==> src/rtl/uart_frame_parser_if.sv <==
// rtl/uart_frame_parser_if.sv - byte-in / payload-out handshake bundle for uart_frame_parser
//
// Signals:
//   rx_data, rx_done     : received byte and its one-cycle strobe (toward parser)
//   out_data, out_valid,
//   out_ready, out_last  : payload stream toward the consumer
//   frame_ok, frame_err  : one-cycle frame verdict pulses
//   busy                 : parser is not idle
// Modports: master = parser side, slave = UART receiver / consumer side.
interface uart_frame_parser_if #(
    parameter int DATA_WIDTH = 8
) ();
    logic [DATA_WIDTH-1:0] rx_data;
    logic                  rx_done;
    logic [DATA_WIDTH-1:0] out_data;
    logic                  out_valid;
    logic                  out_ready;
    logic                  out_last;
    logic                  frame_ok;
    logic                  frame_err;
    logic                  busy;

    modport master (
        input  rx_data, rx_done, out_ready,
        output out_data, out_valid, out_last, frame_ok, frame_err, busy
    );

    modport slave (
        output rx_data, rx_done, out_ready,
        input  out_data, out_valid, out_last, frame_ok, frame_err, busy
    );
endinterface

==> src/rtl/uart_frame_parser.sv <==
// rtl/uart_frame_parser.sv - SYNC/LEN/payload[/CHK] frame parser with buffered payload drain
//
// Ports:
//   CLK100MHZ : system clock, rising edge
//   reset     : asynchronous active-low reset
//   bus       : uart_frame_parser_if.master (rx byte strobe in, payload stream out,
//               frame_ok / frame_err pulses, busy)
// Configuration macro: UART_FRAME_CHECKSUM_EN
//   defined   : frame is A5, N, N payload bytes, CHK (mod-2^DATA_WIDTH sum of N and payload)
//   undefined : frame is A5, N, N payload bytes; no CHK byte, no sum logic
module uart_frame_parser #(
    parameter int DATA_WIDTH     = 8,
    parameter int MAX_LEN        = 16,
    parameter int TIMEOUT_CYCLES = 1000000
) (
    input  logic                CLK100MHZ,
    input  logic                reset,
    uart_frame_parser_if.master bus
);
    // Index carries one extra bit so a count of MAX_LEN is representable.
    localparam int IW = $clog2(MAX_LEN) + 1;
    localparam int AW = (MAX_LEN > 1) ? $clog2(MAX_LEN) : 1;
    localparam int GW = $clog2(TIMEOUT_CYCLES + 1);

    localparam logic [2:0] S_IDLE  = 3'd0;
    localparam logic [2:0] S_LEN   = 3'd1;
    localparam logic [2:0] S_PAY   = 3'd2;
`ifdef UART_FRAME_CHECKSUM_EN
    localparam logic [2:0] S_CHK   = 3'd3;
`endif
    localparam logic [2:0] S_DRAIN = 3'd4;

    localparam logic [DATA_WIDTH-1:0] SYNC_BYTE = DATA_WIDTH'(8'hA5);
    localparam logic [IW-1:0]         IDX_ONE   = IW'(1);
    localparam logic [GW-1:0]         GAP_LAST  = GW'(TIMEOUT_CYCLES - 1);

    logic [2:0]            r_state;
    logic [IW-1:0]         r_len;
    logic [IW-1:0]         r_wr_idx;
    logic [IW-1:0]         r_rd_idx;
    logic [GW-1:0]         r_gap;
    logic                  r_frame_ok;
    logic                  r_frame_err;
`ifdef UART_FRAME_CHECKSUM_EN
    logic [DATA_WIDTH-1:0] r_sum;
`endif
    logic [DATA_WIDTH-1:0] r_buf [MAX_LEN];

    logic w_active;
    logic w_gap_exp;
    logic w_len_bad;
    logic w_wr_last;
    logic w_rd_last;
    logic w_drain;
    logic w_buf_we;

    // Gap timer only runs while a frame is being received.
    assign w_active  = (r_state == S_LEN) || (r_state == S_PAY)
`ifdef UART_FRAME_CHECKSUM_EN
                     || (r_state == S_CHK)
`endif
                     ;
    // A byte arriving on the expiry cycle wins over the timeout.
    assign w_gap_exp = w_active && !bus.rx_done && (r_gap == GAP_LAST);
    assign w_len_bad = (bus.rx_data == '0) || (bus.rx_data > DATA_WIDTH'(MAX_LEN));
    assign w_wr_last = (r_wr_idx == r_len - IDX_ONE);
    assign w_rd_last = (r_rd_idx == r_len - IDX_ONE);
    assign w_drain   = (r_state == S_DRAIN);
    assign w_buf_we  = (r_state == S_PAY) && bus.rx_done;

    // Payload storage is intentionally left out of reset.
    always_ff @(posedge CLK100MHZ) begin
        if (w_buf_we) begin
            r_buf[r_wr_idx[AW-1:0]] <= bus.rx_data;
        end
    end

    always_ff @(posedge CLK100MHZ or negedge reset) begin
        if (!reset) begin
            r_state     <= S_IDLE;
            r_len       <= '0;
            r_wr_idx    <= '0;
            r_rd_idx    <= '0;
            r_gap       <= '0;
            r_frame_ok  <= 1'b0;
            r_frame_err <= 1'b0;
`ifdef UART_FRAME_CHECKSUM_EN
            r_sum       <= '0;
`endif
        end else begin
            r_frame_ok  <= 1'b0;
            r_frame_err <= 1'b0;

            if (!w_active || bus.rx_done || w_gap_exp) begin
                r_gap <= '0;
            end else begin
                r_gap <= r_gap + GW'(1);
            end

            if (w_gap_exp) begin
                r_frame_err <= 1'b1;
                r_state     <= S_IDLE;
            end else begin
                case (r_state)
                    S_IDLE: begin
                        if (bus.rx_done && (bus.rx_data == SYNC_BYTE)) begin
                            r_state <= S_LEN;
                        end
                    end
                    S_LEN: begin
                        if (bus.rx_done) begin
                            if (w_len_bad) begin
                                r_frame_err <= 1'b1;
                                r_state     <= S_IDLE;
                            end else begin
                                r_len    <= IW'(bus.rx_data);
                                r_wr_idx <= '0;
                                r_rd_idx <= '0;
`ifdef UART_FRAME_CHECKSUM_EN
                                r_sum    <= bus.rx_data;
`endif
                                r_state  <= S_PAY;
                            end
                        end
                    end
                    S_PAY: begin
                        // A5 here is ordinary payload; no resync mid-frame.
                        if (bus.rx_done) begin
                            r_wr_idx <= r_wr_idx + IDX_ONE;
`ifdef UART_FRAME_CHECKSUM_EN
                            r_sum    <= r_sum + bus.rx_data;
                            if (w_wr_last) begin
                                r_state <= S_CHK;
                            end
`else
                            if (w_wr_last) begin
                                r_frame_ok <= 1'b1;
                                r_state    <= S_DRAIN;
                            end
`endif
                        end
                    end
`ifdef UART_FRAME_CHECKSUM_EN
                    S_CHK: begin
                        if (bus.rx_done) begin
                            if (bus.rx_data == r_sum) begin
                                r_frame_ok <= 1'b1;
                                r_state    <= S_DRAIN;
                            end else begin
                                r_frame_err <= 1'b1;
                                r_state     <= S_IDLE;
                            end
                        end
                    end
`endif
                    S_DRAIN: begin
                        // Incoming bytes are dropped while the buffer drains.
                        if (bus.out_ready) begin
                            if (w_rd_last) begin
                                r_state <= S_IDLE;
                            end else begin
                                r_rd_idx <= r_rd_idx + IDX_ONE;
                            end
                        end
                    end
                    default: r_state <= S_IDLE;
                endcase
            end
        end
    end

    // Stream outputs decode straight from state so reset clears them at once.
    assign bus.out_valid = w_drain;
    assign bus.out_data  = w_drain ? r_buf[r_rd_idx[AW-1:0]] : '0;
    assign bus.out_last  = w_drain && w_rd_last;
    assign bus.frame_ok  = r_frame_ok;
    assign bus.frame_err = r_frame_err;
    assign bus.busy      = (r_state != S_IDLE);
endmodule

==> src/flat_wrapper.sv <==
// flat-port wrapper written by rule: the top's interface ports become plain ports
module uart_frame_parser_flat 
#(
    parameter int DATA_WIDTH     = 8,
    parameter int MAX_LEN        = 16,
    parameter int TIMEOUT_CYCLES = 1000000
)
  (CLK100MHZ, reset, bus_rx_data, bus_rx_done, bus_out_ready, bus_out_data, bus_out_valid, bus_out_last, bus_frame_ok, bus_frame_err, bus_busy);
  uart_frame_parser_if #(.DATA_WIDTH(DATA_WIDTH)) bus_i ();
  input  logic CLK100MHZ;
  input  logic reset;
  input wire logic [$bits(bus_i.rx_data)-1:0] bus_rx_data;
  input wire logic [$bits(bus_i.rx_done)-1:0] bus_rx_done;
  input wire logic [$bits(bus_i.out_ready)-1:0] bus_out_ready;
  output wire logic [$bits(bus_i.out_data)-1:0] bus_out_data;
  output wire logic [$bits(bus_i.out_valid)-1:0] bus_out_valid;
  output wire logic [$bits(bus_i.out_last)-1:0] bus_out_last;
  output wire logic [$bits(bus_i.frame_ok)-1:0] bus_frame_ok;
  output wire logic [$bits(bus_i.frame_err)-1:0] bus_frame_err;
  output wire logic [$bits(bus_i.busy)-1:0] bus_busy;
  assign bus_i.rx_data = bus_rx_data;
  assign bus_i.rx_done = bus_rx_done;
  assign bus_i.out_ready = bus_out_ready;
  assign bus_out_data = bus_i.out_data;
  assign bus_out_valid = bus_i.out_valid;
  assign bus_out_last = bus_i.out_last;
  assign bus_frame_ok = bus_i.frame_ok;
  assign bus_frame_err = bus_i.frame_err;
  assign bus_busy = bus_i.busy;
  uart_frame_parser #(.DATA_WIDTH(DATA_WIDTH), .MAX_LEN(MAX_LEN), .TIMEOUT_CYCLES(TIMEOUT_CYCLES)) u_core (.CLK100MHZ(CLK100MHZ), .reset(reset), .bus(bus_i));
endmodule
==> config.mk <==
export PLATFORM = ihp-sg13g2
export DESIGN_NAME = uart_frame_parser_flat
export DESIGN_NICKNAME = d
export VERILOG_FILES = /design/src/rtl/uart_frame_parser_if.sv /design/src/rtl/uart_frame_parser.sv /design/src/flat_wrapper.sv
export SDC_FILE = /design/constraint.sdc
export NUM_CORES = 1
export LEC_CHECK = 0
export ABC_CLOCK_PERIOD_IN_PS = 1900
export BUFFER_PORTS_ARGS = -buffer_cell sg13g2_buf_2
export CORE_MARGIN = 24
export CORE_UTILIZATION = 30
export DETAILED_ROUTE_END_ITERATION = 16
export GPL_TIMING_DRIVEN = 0
export PLACE_DENSITY = 0.54
export SYNTH_ARGS = -nofsm -noshare
export SYNTH_HDL_FRONTEND = slang
export SYNTH_SLANG_ARGS = --single-unit
==> constraint.sdc <==
create_clock -name CLK100MHZ -period 1.9 [get_ports CLK100MHZ]
set_clock_uncertainty 0.1 [all_clocks]
set_input_delay 0.38 -clock CLK100MHZ [delete_from_list [all_inputs] [get_ports CLK100MHZ]]
set_output_delay 0.38 -clock CLK100MHZ [all_outputs]
set_load 0.02 [all_outputs]
### Word-level counts from Yosys, hierarchy flattened

Memory sizes are Yosys's and may differ from the RTL's.
Cells that the tools add are included.

| storage, ports and cells | value |
|---|---|
| word-level logic and storage cells | 81 |
| input port bits | 12 |
| memories | 1 |
| flip-flop bits (word level) | 40 |
| output and inout port bits | 13 |
| bits in writable memories | 128 |

| cells by class | value |
|---|---|
| mux-type cells | 28 |
| equal/unequal tests | 18 |
| bitwise operators | 2 |
| reduce and logical (&&, ||, !) cells | 20 |
| $lt $le $gt $ge | 1 |
| $add $sub $neg | 4 |

Memory list:

| name | words | width | read ports | clocked after memory_dff | write ports | RTL line | RTL |
|---|---|---|---|---|---|---|---|
| u_core.r_buf | 16 | 8 | 1 | 0 | 1 | uart_frame_parser.sv:47 | `logic [DATA_WIDTH-1:0] r_buf [MAX_LEN];` |

Operators with widths:

| operator | number |
|---|---|
| $mux 5 | 5 |
| $mux 3 | 7 |
| $add 20x1->20 const B | 1 |
| $eq 20x20->1 const B | 1 |
| $mux 20 | 1 |
| $pmux 5 s2 | 2 |
| $pmux 3 s4 | 1 |
| $reduce_and 6->1 | 2 |
| $add 5x1->5 const B | 2 |
| $eq 5x5->1 | 2 |
| $mux 1 | 10 |
| $ne 2x2->1 const B | 5 |
| $ne 3x1->1 const B | 3 |
| $ne 3x2->1 const B | 3 |
| $eq 8x8->1 const B | 1 |
| $gt 8x5->1 const B | 1 |
| $logic_not 8->1 | 1 |
| $mux 8 | 1 |
| $logic_and 1x1->1 | 5 |
| $reduce_and 5->1 | 1 |
| $sub 5x1->5 const B | 1 |
| $logic_or 1x1->1 | 4 |
| $reduce_and 4->1 | 1 |
| $reduce_bool 2->1 | 2 |
| 8 further kinds | 10 |

### Depth between registers and ports, before layout

Gate-level depths: netlist (run 1).

| depth | value |
|---|---|
| word-level depth | 6 |
| gate-level depth with buffers | 9 |
| gate-level depth less buffers | 6 |

### Least setup slack after synthesis (run 1)

OpenSTA, ideal clock, no wires.

| path | value |
|---|---|
| path type | reg-to-output |
| from | reg u_core.r_rd_idx[0] |
| to | out bus_out_data[0] |
| slack | 273 ps |
| path buffers | 2 |
| arrival time | 1,147 ps |
| stages on the path, launching flop included | 6 |
| cells stage by stage | dfrbpq_1 > buf_2 > buf_2 > mux4_1 > mux4_1 > and2_1 |

| between the ends | value |
|---|---|
| word-level cells in the longest chain between the ends | 2 |

Ends and longest elaborated chain:

| what | RTL line | RTL |
|---|---|---|
| start, declared | uart_frame_parser.sv:40 | `logic [IW-1:0] r_rd_idx;` |
| start signal, assigned | uart_frame_parser.sv:162 | `r_rd_idx <= r_rd_idx + IDX_ONE;` |
| $mem_v2 16x8 | - |  |
| $mux 8 | uart_frame_parser.sv:174 | `assign bus.out_data = w_drain ? r_buf[r_rd_idx[AW-1:0]] : '0;` |
| end, declared | flat_wrapper.sv:15 | `output wire logic [$bits(bus_i.out_data)-1:0] bus_out_data;` |

Every way passes these cells.

### Worst setup path in the final report (run 1)

| path | value |
|---|---|
| from | reg u_core.r_rd_idx[0] |
| to | out bus_out_data[4] |

The elaborated chain is that of the path after synthesis.

==> impl_metrics.ini, run 1 <==
[detailed_routing]
first_pass_iters = 4
wl_metal4_um = 743
wirelength_mm = 31.60
ant_nets = 0
drt-metal2-wl_mm = 16.06
vias_per_cell = 5.979
routed-wl-metal3_mm = 14.81
drc_errors = 0
drtIter0Drc = 262
maxUsedRoutingLayer = Metal4
vias = 5566
post_drt_wl_per_cell_um = 33.95

[setup_path]
cp-end-kind = primary output
r2r_end = u_core.r_rd_idx[1]
timing.reg2reg.setup_slack_ns = 0.11
critPathKind = register to primary output
r2r-start = u_core.r_rd_idx[3]
critPathMaxFanout = 8
worstSetupStartpointType = register
critPathRequiredTime_ns = 1.42
rr_worst_depth = 16
crit_arrival_ns = 1.48

[min_path]
min_to = u_core.r_buf[12][1]
hold_class = input pin to register
hp-start = bus_rx_data[1]
holdPathStages = 2

[synthesis]
syn_inst = 648
ys_types = 36
netlist_area_um2 = 15020
seq_area_frac_synth_pct = 54.80
post_synth.cell_area_avg_um2 = 23.18
ys_ff_latch = 168
synth_warnings = 1

[clocking]
cts_root_buf = buf_8
cts.path.max_buffers = 3
cts_tree = done
cts_buffers = 49
clk_latency_ns = 0.37
path_clk_slew_ns = 0.03
h-tree-depth = 5
clkSinkCount = 168

[layout]
final_area_um2 = 18950
diodes = 0
final_common_cell = dfrbpq_1
fillers = 2940
fin_nets = 937
area_growth_pct = 26.16
post-route-util_pct = 38.63
drive_above_1_share_pct = 15.15
layoutNonFillerInstCount = 931
final_cell_mix = dfrbpq_1 (161), tiehi (128), mux2_1 (125)

[global_route]
grt_pass1_vias = 5922
antenna_found_initial = 0
grt.total_usage_pct = 5.743
grt_remaining_overflow = 0
grt_max_degree = 17
grt_first_pass_wirelength_mm = 45.99

[place]
placed_area_um2 = 16430
post-dp-hpwl_mm = 22.01
dp.cells = 839
place_congestion = 0.4458
place_ws_ns = -0.7688
portBuffers = 16

[timing]
period_needed_ns = 1.964
slew_headroom_pct = 82.55
worstMarginPinSlew_ns = 0.4375
postLayoutSetupSlackWorst_ns = -0.06428
drv_fanout = 1
finalHoldViolCount = 0
finalSetupViolations = 9
rsz0062_at_grt = true
finalMaxSlewViolations = 0
period_share_pct = 103.4
fmax_mhz = 509.1

[power_and_ir_drop]
swShare_pct = 19.74
intPower_mw = 9.403
p_comb_share_pct = 22.8
seqPwrFrac_pct = 45.7
pwr-share-clk_pct = 31.6
netSwitchingPower_mw = 2.313
peakVddDrop_mv = 6.239
p_per_area_nw_per_um2 = 618.5
p_leak_nw = 2012

[floorplanning]
num_rows = 58
ios = 25
die_height_um = 271.7
die_w_um = 271.7
die_area_um2 = 73840
taps = 0
initial_utilization_pct = 30.62
coreArea_um2 = 49040

[outcome]
violations = max-fanout violations, negative setup slack
status = complete, but fails checks

[run]
maxCapViolCount = 0
layout make-up:
class	instances	area (um2)	share of cell area [%]
Multi-Input combinational cell	403	6200	32.72
Timing Repair Buffer	105	1272	6.713
Clock inverter	8	43.55	0.2298
Clock buffer	49	1504	7.939
Inverter	14	83.46	0.4405
Sequential cell	168	8243	43.51
Tie cell	128	929.0	4.903
Buffer	56	671.3	3.543
worst max-delay path, cell delays in order, from the launching register on:
cell and delay, ns:
dfrbpq_2 0.21, buf_16 0.10, buf_16 0.07, buf_16 0.08, mux4_1 0.25, mux4_1 0.19
and2_2 0.12, buf_8 0.08
worst max-delay path by stage:
| stage | start | to | slack [ns] | cells after the start |
|---|---|---|---|---|
| 2_1_floorplan | u_core.r_rd_idx[0] | bus_out_data[0] | 0.27 | 5 |
| 3_3_place_gp | u_core.r_rd_idx[0] | bus_out_data[4] | -0.16 | 6 |
| 3_5_place_dp | u_core.r_rd_idx[0] | bus_out_data[4] | -0.77 | 8 |
| 4_1_cts | u_core.r_rd_idx[0] | bus_out_data[4] | -0.16 | 8 |
| 5_1_grt | u_core.r_rd_idx[0] | bus_out_data[4] | -0.17 | 7 |
| 6_report | u_core.r_rd_idx[0] | bus_out_data[4] | -0.06 | 7 |
timing repair:
| item | 4_1_cts | 5_1_grt |
|---|---|---|
| pin swaps | 6 | 11 |
| resized for setup | 78 | 25 |
| hold buffers | 0 | 0 |
| setup endpoints to repair | 12 | 33 |
| setup buffers | 22 | 22 |
sequential cells by signal, summed over array words and instances (netlist names):
name	flops
u_core.r_gap	20
u_core.r_buf	128
u_core.bus.frame_ok	1
u_core.r_state	3
u_core.r_rd_idx	5
u_core.r_len	5
u_core.bus.frame_err	1
u_core.r_wr_idx	5
synthesized netlist by cell type (all sizes together):
cell type  count  area share [%]
and2          18             1.1
and4           7            0.68
nor3          12            0.77
tiehi          1           0.048
or3            3            0.25
nor2          35             1.7
a21o           2            0.17
nand3         14            0.85
dfrbpq       168              55
or4            2            0.19
nor2b          8            0.51
buf           62             3.7
nand3b         3            0.25
a22oi          4            0.29
or2            5            0.30
xnor2         15             1.4
nand4          5            0.36
a221oi         4            0.39
a21oi          6            0.36
nor4           8            0.72
mux2         125              15
nand2         39             1.9
inv           14            0.52
mux4          40              10
xor2          13             1.3
o21ai         25             1.5
and3           2            0.17
nand2b         8            0.48
power groups by stage:
| stage | Combinational, mW | Clock, mW | Sequential (mW) |
|---|---|---|---|
| after global routing | 2.83 | 3.91 | 5.37 |
| after CTS | 2.61 | 3.73 | 5.31 |
| after detailed placement | 2.15 | 0 | 5.34 |
| after global placement | 2.05 | 0 | 5.34 |
| after floorplan | 1.65 | 0 | 5.32 |
| final | 2.67 | 3.70 | 5.35 |
per-stage QoR:
stage	TNS [ns]	power (mW)	hold slack [ns]
after floorplan	0	6.966	0.1623
after global placement	-0.9743	7.391	0.1722
after detailed placement	-8.224	7.489	0.1783
after CTS	-1.118	11.65	0.08628
after global routing	-1.356	12.11	0.08185
final	-0.3102	11.72	0.1119
logic make-up after synthesis:
kind of cell | share of synthesized area, %
AND/OR/NAND/NOR | 10.23
flip-flops | 54.80
multiplexers | 25.25
buffers and inverters | 4.241
AO/OA/AOI/OAI | 2.717
XOR/XNOR | 2.706
other | 0.04833
metal layers:
metal | track usage, % | vias to the layer above
Metal4 | 0.04683 | 0
Metal2 | 13.44 | 2549
Metal1 | - | 2922
Metal3 | 9.834 | 95
Metal5 | 0 | -
(Power assumes the default switching activity.)
==> run 2, diff against run 1 <==
--- a/config.mk
+++ b/config.mk
@@ -7,6 +7,7 @@
 export LEC_CHECK = 0
 export ABC_CLOCK_PERIOD_IN_PS = 1900
 export BUFFER_PORTS_ARGS = -buffer_cell sg13g2_buf_2
+export CORE_ASPECT_RATIO = 0.6
 export CORE_MARGIN = 24
 export CORE_UTILIZATION = 30
 export DETAILED_ROUTE_END_ITERATION = 16
==> run 2 against run 1 <==
The flow still finishes with violations (max-fanout violations, negative setup slack). Sequential share of layout area shrank 1.1 points. Critical path depth decreased by 1. Register-to-register slack is essentially flat. Die area up 0.95%. Flip-flop and latch count stayed put. First-iteration DRC count is 34% lower. Via count is 4.0% lower. Cell area increased by 2.5%. Total power rose by 13%. Count of clock-buffer cells in the layout unchanged. Combinational power hardly changed. Critical endpoint is now bus_out_data[2]. Largest power group unchanged.
==> impl_metrics.ini, run 2 (synthesis results as in run 1) <==
[outcome]
status = complete, but fails checks
violations = max-fanout violations, negative setup slack

[place]
place_congestion = 0.4350
portBuffers = 16
post-dp-hpwl_mm = 22.94

[timing]
finalSetupViolations = 3
period_needed_ns = 1.917
worstMarginPinSlew_ns = 0.4387
rsz0062_at_grt = true
slew_headroom_pct = 82.51
finalHoldViolCount = 0
period_share_pct = 100.9
fmax_mhz = 521.7
holdWs_ns = 0.1835
drv_fanout = 1
finalMaxSlewViolations = 0
postLayoutSetupSlackWorst_ns = -0.01663

[min_path]
holdPathStages = 2
hold_class = register to register
min_to = u_core.r_buf[7][4]
hp-start = u_core.r_buf[7][4]

[global_route]
grt_first_pass_wirelength_mm = 45.55
grt_pass1_vias = 5915
grt.total_usage_pct = 5.641
antenna_found_initial = 0
grt_max_degree = 17
grt_remaining_overflow = 0

[floorplanning]
die_w_um = 336.8
die_height_um = 221.3
ios = 25
die_area_um2 = 74550
taps = 0
initial_utilization_pct = 30.60
coreArea_um2 = 49070
num_rows = 45

[setup_path]
critPathMaxFanout = 5
cpMostUsedCell = mux4_1
crit_arrival_ns = 1.44
rr_worst_depth = 8
r2r-start = u_core.r_gap[1]
critPathRequiredTime_ns = 1.42
critPathKind = register to primary output
r2r_end = u_core.r_gap[13]
cp_slowest_stage_delay_ns = 0.29
critPathSlowestCell = mux4_1
cp_cell_sequence = buf_16 -> buf_1 -> mux4_1 -> mux4_1 -> and2_1 -> buf_8
cp-end-kind = primary output
worstSetupStartpointType = register
timing.reg2reg.setup_slack_ns = 0.10

[power_and_ir_drop]
p_total_mw = 13.18
peakVddDrop_mv = 7.139
p_leak_nw = 2004
p_per_area_nw_per_um2 = 678.6

[detailed_routing]
drt-metal2-wl_mm = 14.49
post_drt_wl_per_cell_um = 34.77
wirelength_mm = 31.51
routed-wl-metal3_mm = 16.88
wl_metal4_um = 124
first_pass_iters = 4
ant_nets = 0
drtIter0Drc = 174
maxUsedRoutingLayer = Metal5
vias_per_cell = 5.896
vias = 5342
drc_errors = 0

[clocking]
cts_tree = done
clk_latency_ns = 0.29
cts_buffers = 49
cts_root_buf = buf_16
cts-hold-fix-buffers = 0
path_clk_slew_ns = 0.02
clkSinkCount = 168
h-tree-depth = 5
cts.path.max_buffers = 3

[layout]
largest_register_ffs = 128
final_common_cell = dfrbpq_1
fin_nets = 912
final_cell_mix = dfrbpq_1 (165), tiehi (128), mux2_1 (125)
diodes = 0
area_growth_pct = 29.36
drive_above_1_share_pct = 13.58

[run]
maxCapViolCount = 0
-- run 2: report_power, final --
part	internal [mW]	switching (mW)
combinational	1.67	1.01
clock	3.74	1.41
sequential	5.22	0.127
-- run 2: cell type report --
class                   instances  area [um2]
inverters                      14       78.02
multi-input cells             403        6167
tie cells                     128       929.0
clock buffers                  49        2223
flip-flops and latches        168        8236
clock inverters                 8       43.55
fillers                      2897       29640
repair buffers                 79        1007
plain buffers                  57       743.9
-- run 2: through the flow --
stage                     area (um2)  utilization [%]  TNS (ns)  setup WS, ns  instances
final                          19430            39.59  -0.03490      -0.01663        906
after CTS                      19310            39.36   -0.8781       -0.1378        906
after detailed placement       16440            33.50    -6.346       -0.7889        840
after floorplan                15940                -         0        0.2730        775
after global placement         16080            32.78    -1.335       -0.2260        791
after global routing           19430            39.59    -1.166       -0.1602        906
-- run 2: worst max-delay path, delay by kind of cell, from the launching register on --
family / cells / cell delay (ns)
multiplexers: 2 / 0.53
AND/OR/NAND/NOR: 1 / 0.11
flip-flops: 1 / 0.20
buffers and inverters: 3 / 0.30
-- run 2: timing repair --
action / in CTS / in global routing
setup buffers: 10 / 5
gates resized for setup: 68 / 14
pin swaps: 3 / 5
endpoints found under the hold margin: 0 / 0
setup endpoints to repair: 11 / 33
-- run 2: worst max path at each step --
stage	from	endpoint	cells after the start
final	u_core.r_rd_idx[0]	bus_out_data[2]	6
after global routing	u_core.r_rd_idx[0]	bus_out_data[4]	7
after CTS	u_core.r_rd_idx[0]	bus_out_data[4]	8
after detailed placement	u_core.r_rd_idx[0]	bus_out_data[4]	8
after global placement	u_core.r_rd_idx[1]	bus_out_data[4]	6
after floorplan	u_core.r_rd_idx[0]	bus_out_data[0]	5
-- run 2: per-layer routing --
layer	track usage [%]	vias to the layer above
Metal3	11.14	27
Metal1	-	2868
Metal2	11.38	2445
Metal5	0	-
Metal4	0	2
==> run 3, diff against run 2 <==
--- a/config.mk
+++ b/config.mk
@@ -12,7 +12,6 @@
 export CORE_UTILIZATION = 30
 export DETAILED_ROUTE_END_ITERATION = 16
 export GPL_TIMING_DRIVEN = 0
-export PLACE_DENSITY = 0.54
 export SYNTH_ARGS = -nofsm -noshare
 export SYNTH_HDL_FRONTEND = slang
 export SYNTH_SLANG_ARGS = --single-unit
==> run 3 against run 2 <==
The run still ends with max-fanout violations, negative setup slack unresolved. Utilization is 0.18 points lower. Non-clock buffer count stayed put. Flip-flop and latch count did not move. Total power down 0.83%. Maximum frequency down 0.14%. Sequential share of layout area up 0.18 points. Clock power about the same. Sequential power hardly changed. Critical path type unchanged. Critical endpoint is now bus_out_data[3].
==> impl_metrics.ini, run 3 (synthesis results as in run 1) <==
[floorplanning]
taps = 0
coreArea_um2 = 49070
initial_utilization_pct = 30.60
die_area_um2 = 74550
ios = 25
die_height_um = 221.3
die_w_um = 336.8
num_rows = 45

[setup_path]
path_buf_inv = 5
rr_worst_depth = 8
crit_arrival_ns = 1.44
worstSetupStartpointType = register
cp-end-kind = primary output
critPathRequiredTime_ns = 1.42
crit_cells = 8
critPathKind = register to primary output
cp_cell_sequence = buf_16 -> buf_16 -> buf_16 -> buf_8 -> mux4_1 -> mux4_1 -> and2_2 -> buf_8
cp_top_family = multiplexers
critPathMaxFanout = 6
cpMostUsedCell = buf_16
cp_slowest_stage_delay_ns = 0.23
critPathSlowestCell = mux4_1

[timing]
period_share_pct = 101.0
fmax_mhz = 521.0
rsz0062_at_grt = true
slew_headroom_pct = 85.04
finalHoldViolCount = 0
drv_fanout = 1
finalSetupViolations = 4
postLayoutSetupSlackWorst_ns = -0.01928
period_needed_ns = 1.919
worstMarginPinSlew_ns = 0.3752
finalMaxSlewViolations = 0
holdWs_ns = 0.1863

[power_and_ir_drop]
peakVddDrop_mv = 21.27
p_per_area_nw_per_um2 = 676.0
p_leak_nw = 2012

[layout]
final_common_cell = dfrbpq_1
post-route-util_pct = 39.41
diodes = 0
drive_above_1_share_pct = 14.24
final_cell_mix = dfrbpq_1 (166), tiehi (128), mux2_1 (125)
fillers = 2882
final_area_um2 = 19340
largest_register_ffs = 128
area_growth_pct = 28.78
fin_nets = 912

[clocking]
cts_tree = done
cts_buffers = 49
cts-hold-fix-buffers = 0
clkSinkCount = 168
path_clk_slew_ns = 0.02
h-tree-depth = 5
clk_latency_ns = 0.29
cts.path.max_buffers = 3
cts_root_buf = buf_16

[global_route]
grt_first_pass_wirelength_mm = 45.98
grt.total_usage_pct = 5.584
grt_max_degree = 17
antenna_found_initial = 0
grt_pass1_vias = 5875
grt_remaining_overflow = 0

[detailed_routing]
drtIter0Drc = 194
routed-wl-metal3_mm = 17.00
wl_metal4_um = 282
first_pass_iters = 4
ant_nets = 0
vias_per_cell = 5.988
vias = 5425
post_drt_wl_per_cell_um = 34.60
drc_errors = 0
wirelength_mm = 31.35
drt-metal2-wl_mm = 13.98

[place]
place_congestion = 0.4396
post-dp-hpwl_mm = 23.28
portBuffers = 16
placed_area_um2 = 16430

[outcome]
violations = max-fanout violations, negative setup slack
status = complete, but fails checks

[min_path]
hold_class = input pin to async pin

[run]
maxCapViolCount = 0
-- run 3: cell count changes in the layout (fill, tap and decap cells not counted), moves of 2 or more --
cell    change
buf_16      -3
and2_1      -4
buf_1       -3
buf_4       +5
and2_2      +4
buf_2       +2
-- run 3: layer usage --
metal | global-route usage (%) | vias to the layer above | part of all wire [%]
Metal1 | - | 2862 | -
Metal2 | 11.14 | 2501 | 45
Metal3 | 11.12 | 56 | 54
Metal4 | 0 | 6 | 0.90
Metal5 | 0 | - | 0.26
-- run 3: cell type report --
type / count / area, um2 / share of cell area [%]
flip-flops and latches: 168 / 8234 / 42.57
multi-input cells: 403 / 6171 / 31.91
clock buffers: 49 / 2223 / 11.49
repair buffers: 76 / 996.1 / 5.151
tie cells: 128 / 929.0 / 4.803
plain buffers: 60 / 664.1 / 3.434
inverters: 14 / 79.83 / 0.4128
clock inverters: 8 / 43.55 / 0.2252
-- run 3: power breakdown --
group	internal (mW)	switching [mW]
Sequential	5.22	0.113
Combinational	1.60	0.990
Clock	3.74	1.41
-- run 3: timing repair --
action / 4_1_cts / 5_1_grt
gates resized for setup: 67 / 9
endpoints found under the setup margin: 11 / 33
setup buffers: 7 / 5
pin swaps: 1 / 7
cloned: 0 / 0
-- run 3: path summary, 6_finish.rpt --
kind	startpoint	to	slack, ns
min in group CLK100MHZ	u_core.r_buf[2][4]	u_core.r_buf[2][4]	0.19
hold reg to reg	u_core.r_buf[2][4]	u_core.r_buf[2][4]	0.19
max in group asynchronous	reset	u_core.r_gap[10]	0.81
hold / removal	reset	u_core.r_rd_idx[4]	0.19
setup / recovery	u_core.r_rd_idx[0]	bus_out_data[3]	-0.02
setup reg to reg	u_core.r_gap[2]	u_core.r_gap[14]	0.16
-- run 3: metrics by stage --
| step | instances | setup TNS (ns) | worst slack (ns) | power, mW |
|---|---|---|---|---|
| after global placement | 791 | -1.356 | -0.2148 | 7.344 |
| final | 906 | -0.05783 | -0.01928 | 13.07 |
| after detailed placement | 839 | -7.138 | -0.7427 | 7.477 |
| after global routing | 906 | -0.8267 | -0.1230 | 13.42 |
| after CTS | 902 | -0.7297 | -0.1198 | 13.05 |
| after floorplan | 775 | 0 | 0.2730 | 6.966 |
